## src/rtl/rwldrv_pkg.sv

```systemverilog
// Shared geometry, derived widths and state encoding for the sequenced
// read-wordline driver.
package rwldrv_pkg;

    localparam int unsigned ROWS  = 8;
    localparam int unsigned BANKS = 2;
    localparam int unsigned MAXW  = 24;

    localparam int unsigned BW = (BANKS > 1) ? $clog2(BANKS) : 1;
    localparam int unsigned SW = (MAXW > 1) ? $clog2(MAXW) : 1;
    localparam int unsigned RW = BANKS * ROWS;
    localparam int unsigned XW = ROWS * MAXW;

    typedef enum logic [0:0] {
        IDLE  = 1'b0,
        DRIVE = 1'b1
    } state_e;

endpackage

```

## src/rtl/rwldrv_plane_mux.sv

```systemverilog
// Selects one bit plane across all rows and steers it, inverted, onto the
// chosen bank; every other bank stays idle-high.
module rwldrv_plane_mux
    import rwldrv_pkg::*;
(
    input  logic [XW-1:0] data,
    input  logic [SW-1:0] bit_idx,
    input  logic [BW-1:0] bank,
    output logic [RW-1:0] rwlb_c
);

    logic [MAXW-1:0] row [ROWS];
    logic [ROWS-1:0] plane;

    for (genvar r = 0; r < ROWS; r++) begin : g_row
        assign row[r]   = data[r*MAXW +: MAXW];
        assign plane[r] = row[r][bit_idx];
    end

    // Out-of-range bank values match no slice and leave the bus all ones.
    always_comb begin
        rwlb_c = '1;
        for (int b = 0; b < BANKS; b++) begin
            if (bank == BW'(b)) begin
                rwlb_c[b*ROWS +: ROWS] = ~plane;
            end
        end
    end

endmodule

```

## src/rtl/rwldrv_seq.sv

```systemverilog
// Sequenced read-wordline driver: loads an activation word per row, then walks
// its bit planes MSB-first, one plane per step, with abort and done signalling.
module rwldrv_seq
    import rwldrv_pkg::*;
(
    input  logic          clk,
    input  logic          rst,
    input  logic          in_valid,
    output logic          in_ready,
    input  logic [XW-1:0] xin,
    input  logic [BW-1:0] in_bank,
    input  logic [SW-1:0] in_width,
    input  logic          step,
    input  logic          abort,
    output logic [RW-1:0] rwlb,
    output logic [SW-1:0] bit_idx,
    output logic          busy,
    output logic          last,
    output logic          done
);

    localparam logic [SW-1:0] WMAX = SW'(MAXW - 1);

    state_e        state;
    logic [XW-1:0] data_q;
    logic [BW-1:0] bank_q;

    logic          load_c;
    logic          adv_c;
    logic          fin_c;
    logic          drive_c;
    logic [SW-1:0] wm1_c;
    logic [SW-1:0] idx_c;
    logic [XW-1:0] data_c;
    logic [BW-1:0] bank_c;
    logic [RW-1:0] plane_c;

    // bit_idx doubles as the plane counter: it starts at W-1 and counts down.
    assign wm1_c   = (in_width > WMAX) ? WMAX : in_width;
    assign load_c  = (state == IDLE) && in_valid;
    assign adv_c   = (state == DRIVE) && step && !abort && !last;
    assign fin_c   = (state == DRIVE) && step && !abort && last;
    assign drive_c = load_c || ((state == DRIVE) && !abort && !fin_c);
    assign idx_c   = load_c ? wm1_c : (adv_c ? bit_idx - SW'(1) : bit_idx);
    assign data_c  = load_c ? xin : data_q;
    assign bank_c  = load_c ? in_bank : bank_q;

    rwldrv_plane_mux u_plane_mux (
        .data    (data_c),
        .bit_idx (idx_c),
        .bank    (bank_c),
        .rwlb_c  (plane_c)
    );

    // Outputs are registered from next-state values so a new plane shows one cycle after load/step.
    always_ff @(posedge clk or posedge rst) begin
        if (rst) begin
            state    <= IDLE;
            data_q   <= '0;
            bank_q   <= '0;
            rwlb     <= '1;
            bit_idx  <= '0;
            busy     <= 1'b0;
            last     <= 1'b0;
            done     <= 1'b0;
            in_ready <= 1'b1;
        end else begin
            state    <= drive_c ? DRIVE : IDLE;
            data_q   <= data_c;
            bank_q   <= bank_c;
            rwlb     <= drive_c ? plane_c : '1;
            bit_idx  <= drive_c ? idx_c : '0;
            busy     <= drive_c;
            last     <= drive_c && (idx_c == '0);
            done     <= fin_c;
            in_ready <= !drive_c;
        end
    end

endmodule

```

## config.mk

```make
export PLATFORM = asap7
export DESIGN_NAME = rwldrv_seq
export DESIGN_NICKNAME = d
export VERILOG_FILES = /design/src/rtl/rwldrv_pkg.sv /design/src/rtl/rwldrv_plane_mux.sv /design/src/rtl/rwldrv_seq.sv
export SDC_FILE = /design/constraint.sdc
export NUM_CORES = 1
export LEC_CHECK = 0
export BUFFER_PORTS_ARGS = -buffer_cell BUFx4_ASAP7_75t_R
export CAP_MARGIN = 20
export CORE_MARGIN = 0.5
export CORE_UTILIZATION = 50
export CORNER = BC
export DETAILED_ROUTE_END_ITERATION = 6
export GPL_ROUTABILITY_DRIVEN = 0
export PLACE_DENSITY_LB_ADDON = 0.08
export RECOVER_POWER = 100
export SLEW_MARGIN = 5
export SYNTH_ARGS = -nofsm -noshare
export SYNTH_HDL_FRONTEND = slang
export SYNTH_HIERARCHICAL = 1
export SYNTH_MINIMUM_KEEP_SIZE = 0
export SYNTH_SLANG_ARGS = --single-unit
```

## constraint.sdc

```tcl
# times in ps, capacitances in fF
create_clock -name clk -period 840 [get_ports clk]
set_clock_uncertainty 20 [all_clocks]
set_input_delay 84 -clock clk [delete_from_list [all_inputs] [get_ports clk]]
set_output_delay 84 -clock clk [all_outputs]
set_load 5 [all_outputs]
```

==> results by group, run 1 <==
Cells and area
  • Area growth from synthesis to layout: 22.5%
  • Diode count: 0
  • Most frequent cells in the layout: BUFx4 (230), AO21x1 (218), DFFASRHQNx1 (218), TIEHIx1 (218), NOR2x1 (195)
  • Fillers: 1748
  • Share of cells above drive strength 1: 31.1%
  • Util after Layout: 61.9%
  • Commonest non-fill, non-tap cell in the layout: BUFx4
  • Final nets: 1664

Job
  • Max-Cap Viols: 4

Drt
  • Routed Antenna Nets: 0
  • Residual DRC count: 0
  • Routed WL: 3520 um
  • Vias: 11.3k
  • Pre-Repair DR Iteration Count: 4
  • Via/cell ratio: 7.01
  • Iter 0 DRT Violations: 292
  • Routed wire length per instance: 2.19 um

Pwr
  • Flop pwr share: 35.9%
  • Clk pwr share: 23.3%
  • Cell internal pwr: 901 uW
  • PwrDens: 6870 nW/um2
  • Sw frac: 33.4%
  • VDD IR max: 1.95 mV
  • Switch Pwr: 452 uW
  • Leak: 0.0953 uW
  • Logic pwr share: 40.7%

Yosys
  • Syn Inst Count: 1060
  • Sequential share of the synthesized area: 51.4%
  • Cell variety after synth: 40
  • Most common flop cell mapped by yosys: DFFASRHQNx1
  • Syn Area/Cell: 0.152 um2
  • Register bit total from synthesis: 218
  • Warnings, synthesis: 33
  • Fraction of registers with async set/reset: 100%
  • Area of the mapped netlist: 161 um2

Floorplan
  • Die area: 358 um2
  • Die H: 18.9 um
  • Core area: 319 um2
  • I/O pins: 228
  • Initial core utilization: 50.5%
  • Die width: 18.9 um
  • Num rows: 66

Clock tree
  • CTS buffer count: 25
  • Clock sinks: 218
  • CTS max path bufs: 3
  • CTS tree: done
  • Postcts setup bufs: 0
  • Post-cts resize count: 0
  • CTS H-tree depth: 1
  • Hold Buf Count CTS: 0
  • Root buf cell: BUFx4
  • Clock transition at the registers of the reported paths: 13 ps
  • Worst-Skew Late Latency: 73 ps

STA
  • TNS Setup: 0 ps
  • Min cycle time layout: 613 ps
  • Max Slew Vio Count: 428
  • Final setup vio count: 0
  • Tcrit/Tclk final: 73.0%
  • Max transition margin: -46.0%
  • RSZ-0062 raised after global routing: no
  • Achievable frequency: 1630 MHz
  • Post-route worst setup slack: 227 ps
  • Hold Vio Cnt, Final: 0
  • Worst-Margin Slew: 467 ps
  • Hold WS: 10.2 ps

Global route
  • Overflow after GRT: 0
  • Largest net degree at the start of global routing: 137
  • Tot GR Track Use: 11.8%
  • Vias in the first global route: 10.6k
  • First-pass GRT wire length: 5430 um

Worst setup path
  • Crit path kind: register to register
  • Worst Path Required: 876 ps
  • Worst R2R Path Depth: 10
  • Worst-path fanout max: 136
  • CP arrival: 650 ps
  • Crit. End Element: register
  • CP startpoint kind: register

Status
  • Failing checks: max-capacitance violations, max-slew violations
  • Status: finished with violations

Placed design
  • DPL Wire Length: 2360 um
  • Post-Place Setup Slack: 346 ps
  • I/O Buffers: 227

Worst hold path
  • Hold Crit Class: input port to register
  • Hold depth: 2
-- synth_stat cells (2+ instances only) --
cell type / count / area share [%]
OAI21x1: 49 / 3.6
OA21x2: 2 / 0.13
OR2x2: 84 / 4.6
NAND2x1: 19 / 1.0
BUFx2: 61 / 2.8
NOR2x1: 194 / 11
AND3x1: 4 / 0.22
AOI21x1: 2 / 0.15
AO21x2: 14 / 0.89
AND2x2: 27 / 1.5
BUFx3: 3 / 0.16
AOI211x1: 17 / 1.8
OR4x1: 8 / 0.51
AO21x1: 218 / 12
XNOR2x2: 3 / 0.30
AND4x1: 3 / 0.19
BUFx6f: 7 / 0.63
BUFx12f: 3 / 0.49
AO222x2: 8 / 0.87
BUFx4f: 2 / 0.15
OA22x2: 8 / 0.73
OA211x2: 33 / 2.4
DFFASRHQNx1: 218 / 51
INVx1: 50 / 1.4
AO221x1: 8 / 0.73
-- final cells by class --
cell class	count	area [um2]	share of cell area, %
clock buffer	42	6.11	3.10
tie	218	9.54	4.84
multi-input combinational	712	68.8	34.9
tap	132	3.85	1.95
timing repair buffer	233	23.6	12.0
sequential	218	82.6	41.9
clock inverter	1	0.0729	0.0370
inverter	53	2.39	1.21
-- worst max-delay path, cell delays in order, from the launching register on --
cell         delay, ps
DFFASRHQNx1         54
AND2x2             104
BUFx2              205
NOR2x1              29
AO21x1              26
OR2x2               19
OA211x2             26
AOI211x1            11
OA22x2              21
AO21x2              15
OR2x2               14
-- logic make-up after synthesis --
| kind of cell | Yosys count | share of synthesized area (%) |
|---|---|---|
| buffers and inverters | 129 | 5.72 |
| AO/OA/AOI/OAI | 360 | 23.2 |
| flip-flops | 218 | 51.4 |
| XOR/XNOR | 3 | 0.299 |
| other | 1 | 0.0272 |
| AND/OR/NAND/NOR | 349 | 19.3 |
-- through the flow --
stage          cells  total power [uW]  cell area [um2]
3_3_place_gp    1566              1030              191
6_report        1609              1350              197
3_5_place_dp    1566              1030              191
5_1_grt         1609              1390              197
4_1_cts         1609              1340              198
2_1_floorplan   1277               955              170
-- registers in the layout (all words and copies together), names as in the netlist --
signal,cells
rwlb,16
last,1
busy,1
in_ready,1
bank_q,1
done,1
bit_idx,5
data_q,192
-- power groups by stage --
| stage | clock network (uW) | registers [uW] | logic, uW |
|---|---|---|---|
| floorplan | 0 | 495 | 460 |
| global placement | 0 | 492 | 536 |
| detailed placement | 0 | 493 | 539 |
| CTS | 317 | 486 | 541 |
| global route | 330 | 490 | 575 |
| finish | 316 | 486 | 551 |
-- worst paths after layout --
path / from / slack, ps / to
worst max-delay path: busy$_DFF_PP0_ / 227 / rwlb[2]$_DFF_PP1_
worst min-delay path: xin[182] / 10 / data_q[182]$_DFF_PP0_
worst max register to register: busy$_DFF_PP0_ / 227 / rwlb[2]$_DFF_PP1_
worst min register to register: data_q[163]$_DFF_PP0_ / 27 / data_q[163]$_DFF_PP0_
max in group asynchronous: rst / 378 / rwlb[3]$_DFF_PP1_
min in group asynchronous: rst / 74 / data_q[158]$_DFF_PP0_
-- layer usage --
metal / routed length, um / global-route usage, %
M4: 365 / 2.41
M6: 0 / 0
M2: 1280 / 28.6
M3: 1740 / 24.1
M7: 3 / 0
M5: 121 / 2.75
No activity file was read; power rests on OpenSTA's default activity.
==> run 2: changes to the inputs <==
- clock period: 840 -> 520 ps (I/O delays scaled with it)
==> run 2 against run 1 <==
The flow now finishes without violations. Global-route usage grew 0.88 points. Critical endpoint is now rwlb[10]$_DFF_PP1_. Via count grew 20%. Register-to-register slack lost 140 ps. Sequential share of layout area shrank 6.5 points. Power grew 69%. Maximum frequency grew 41%. Critical path depth is the same. Clock power grew 65%. Combinational power grew 78%. Die area is the same.
==> results by group, run 2 (synthesis gave the netlist of run 1 again) <==
Status
  • Status: completed

Clock tree
  • CTS H-tree depth: 1 (unchanged)
  • Clock transition at the registers of the reported paths: 13 ps (about the same)
  • Clock sinks: 218 (unchanged)
  • Root buf cell: BUFx4
  • CTS buffer count: 25 (unchanged)
  • CTS tree: done
  • Worst-Skew Late Latency: 73 ps (about the same)
  • CTS max path bufs: 3 (unchanged)
  • Postcts setup bufs: 0 (unchanged)

Worst setup path
  • CP arrival: 481 ps (-169 ps)
  • Critical Path Stages: 10 (unchanged)
  • Worst R2R Path Depth: 10 (unchanged)
  • CP Buf/Inv Count: 3 (+2)
  • CP top delay family: buffers and inverters
  • Crit path largest cell delay: 57 ps (-148 ps)
  • Worst Path Required: 566 ps (-310 ps)
  • CP max stage cell: INVx4
  • Crit. End Element: register
  • CP cell instances: AND2x2, OAI22x1, INVx2, INVx4, BUFx6f, OA211x2, AOI211x1, OR4x1, AO21x2, OR2x2
  • Worst-path fanout max: 50 (-63%)
  • Crit path kind: register to register
  • CP startpoint kind: register

Drt
  • Routed WL: 4030 um (+15%)
  • M2 Wirelength: 1390 um (+8.1%)
  • Pre-Repair DR Iteration Count: 4 (unchanged)
  • Via/cell ratio: 6.46 (-7.8%)
  • Vias: 13.6k (+20%)
  • M4 WL: 395 um (+8.2%)
  • Residual DRC count: 0 (unchanged)
  • Routed wire length per instance: 1.92 um (-12%)
  • Iter 0 DRT Violations: 294 (+0.68%)
  • Wire length on M3: 2130 um (+22%)
  • Routed Antenna Nets: 0 (unchanged)

Pwr
  • VDD IR max: 2.69 mV (+38%)
  • Flop pwr share: 34.3% (-1.6 points)
  • PwrDens: 9820 nW/um2 (+43%)
  • Switch Pwr: 768 uW (+70%)
  • Clk pwr share: 22.8% (-0.5 points)
  • Cell internal pwr: 1520 uW (+69%)
  • Sw frac: 33.6% (+0.16 points)
  • Logic pwr share: 42.9% (+2.2 points)
  • Leak: 0.117 uW (+23%)

STA
  • Hold Vio Cnt, Final: 0 (unchanged)
  • Max Slew Vio Count: 0 (-100%)
  • Max transition margin: 13.4% (+59 points)
  • Min cycle time layout: 434 ps (-179 ps)
  • Final setup vio count: 0 (unchanged)
  • Tcrit/Tclk final: 83.5% (+10 points)
  • Achievable frequency: 2300 MHz (+41%)
  • RSZ-0062 raised after global routing: no
  • Hold WS: 3.51 ps (-6.67 ps)
  • TNS Setup: 0 ps (unchanged)
  • Worst-Margin Slew: 277 ps (-190 ps)

Global route
  • Tot GR Track Use: 12.7% (+0.88 points)
  • Overflow after GRT: 0 (unchanged)
  • Largest net degree at the start of global routing: 111 (-19%)
  • Vias in the first global route: 12.0k (+13%)
  • First-pass GRT wire length: 5940 um (+9.3%)

Floorplan
  • I/O pins: 228 (unchanged)
  • Die H: 18.9 um (unchanged)
  • Die area: 358 um2 (unchanged)
  • Core area: 319 um2 (unchanged)
  • Num rows: 66 (unchanged)
  • Die width: 18.9 um (unchanged)
  • Initial core utilization: 50.5% (unchanged)

Cells and area
  • Largest register by flop count: data_q
  • Diode count: 0 (unchanged)
  • Area growth from synthesis to layout: 44.8%
  • Most frequent cells in the layout: BUFx2 (495), BUFx4 (230), AO21x1 (218), DFFASRHQNx1 (218), TIEHIx1 (218)
  • Non-Filler Instances: 2096 (+30%)
  • Max reg flops: 192 (unchanged)
  • Commonest non-fill, non-tap cell in the layout: BUFx2
  • Top Registers: data_q x192, rwlb x16, bit_idx x5
  • Final nets: 2148 (+29%)
  • Share of cells above drive strength 1: 48.3% (+17 points)
  • Final Cell Area: 233 um2 (+18%)
  • Util after Layout: 73.1% (+11 points)

Placed design
  • I/O Buffers: 227 (unchanged)
  • DPL Wire Length: 2460 um (+4.2%)
  • Placed cell count: 1572 (+0.38%)
  • Post-DP Area: 192 um2 (+0.37%)

Worst hold path
  • Hold depth: 4 (+2)
  • Hold Crit Class: input port to register

Job
  • Max-Cap Viols: 0 (-4)
==> run 2: cell types whose count changed in the layout (fill, tap and decap cells not counted), sizes merged <==
cell | previous run | this run
BUF | 275 | 760
INV | 54 | 56
==> run 2: final timing paths <==
path,slack [ps],endpoint,from
hold / removal,4,data_q[152]$_DFF_PP0_,xin[152]
max in group asynchronous,145,data_q[111]$_DFF_PP0_,rst
hold reg to reg,31,data_q[5]$_DFF_PP0_,data_q[5]$_DFF_PP0_
min in group asynchronous,66,data_q[157]$_DFF_PP0_,rst
setup / recovery,86,rwlb[10]$_DFF_PP1_,busy$_DFF_PP0_
setup reg to reg,86,rwlb[10]$_DFF_PP1_,busy$_DFF_PP0_
==> run 2: layer usage <==
metal	vias to the layer above	track usage [%]	part of all wire (%)
M1	5116	-	-
M7	-	0	0
M5	0	2.47	3.0
M4	166	2.24	9.8
M3	936	27.0	53
M2	7332	30.2	34
M6	0	0	0
==> run 2: what timing repair did <==
item | CTS | global route
endpoints found under the hold margin | 208 | 127
endpoints found under the setup margin | 0 | 0
hold buffers | 325 | 152
resized for setup | 0 | 0
==> run 2: per-stage QoR <==
step | worst slack, ps | total power, uW
floorplan | 153 | 1540
global placement | 109 | 1660
detailed placement | 105 | 1670
CTS | 104 | 2250
global route | 77.7 | 2350
finish | 85.8 | 2290
==> run 2: final cells by class <==
class / instances / area (um2)
well taps: 132 / 3.85
clock buffers: 43 / 6.20
fillers: 1505 / 85.6
tie cells: 218 / 9.54
inverters: 53 / 2.41
clock inverters: 3 / 0.219
multi-input cells: 712 / 68.8
repair buffers: 717 / 59.3
flip-flops and latches: 218 / 82.6
==> run 2: power groups by stage <==
stage / Clock (uW) / Combinational (uW) / Sequential [uW]
6_report: 522 / 981 / 785
4_1_cts: 524 / 942 / 784
5_1_grt: 544 / 1020 / 790
3_3_place_gp: 0 / 868 / 794
3_5_place_dp: 0 / 871 / 796
2_1_floorplan: 0 / 743 / 794
==> run 2: worst min-delay path: cells and delay by family <==
family,cells,cell delay [ps]
buffers and inverters,3,40
AOI/OAI and AO/OA,1,16
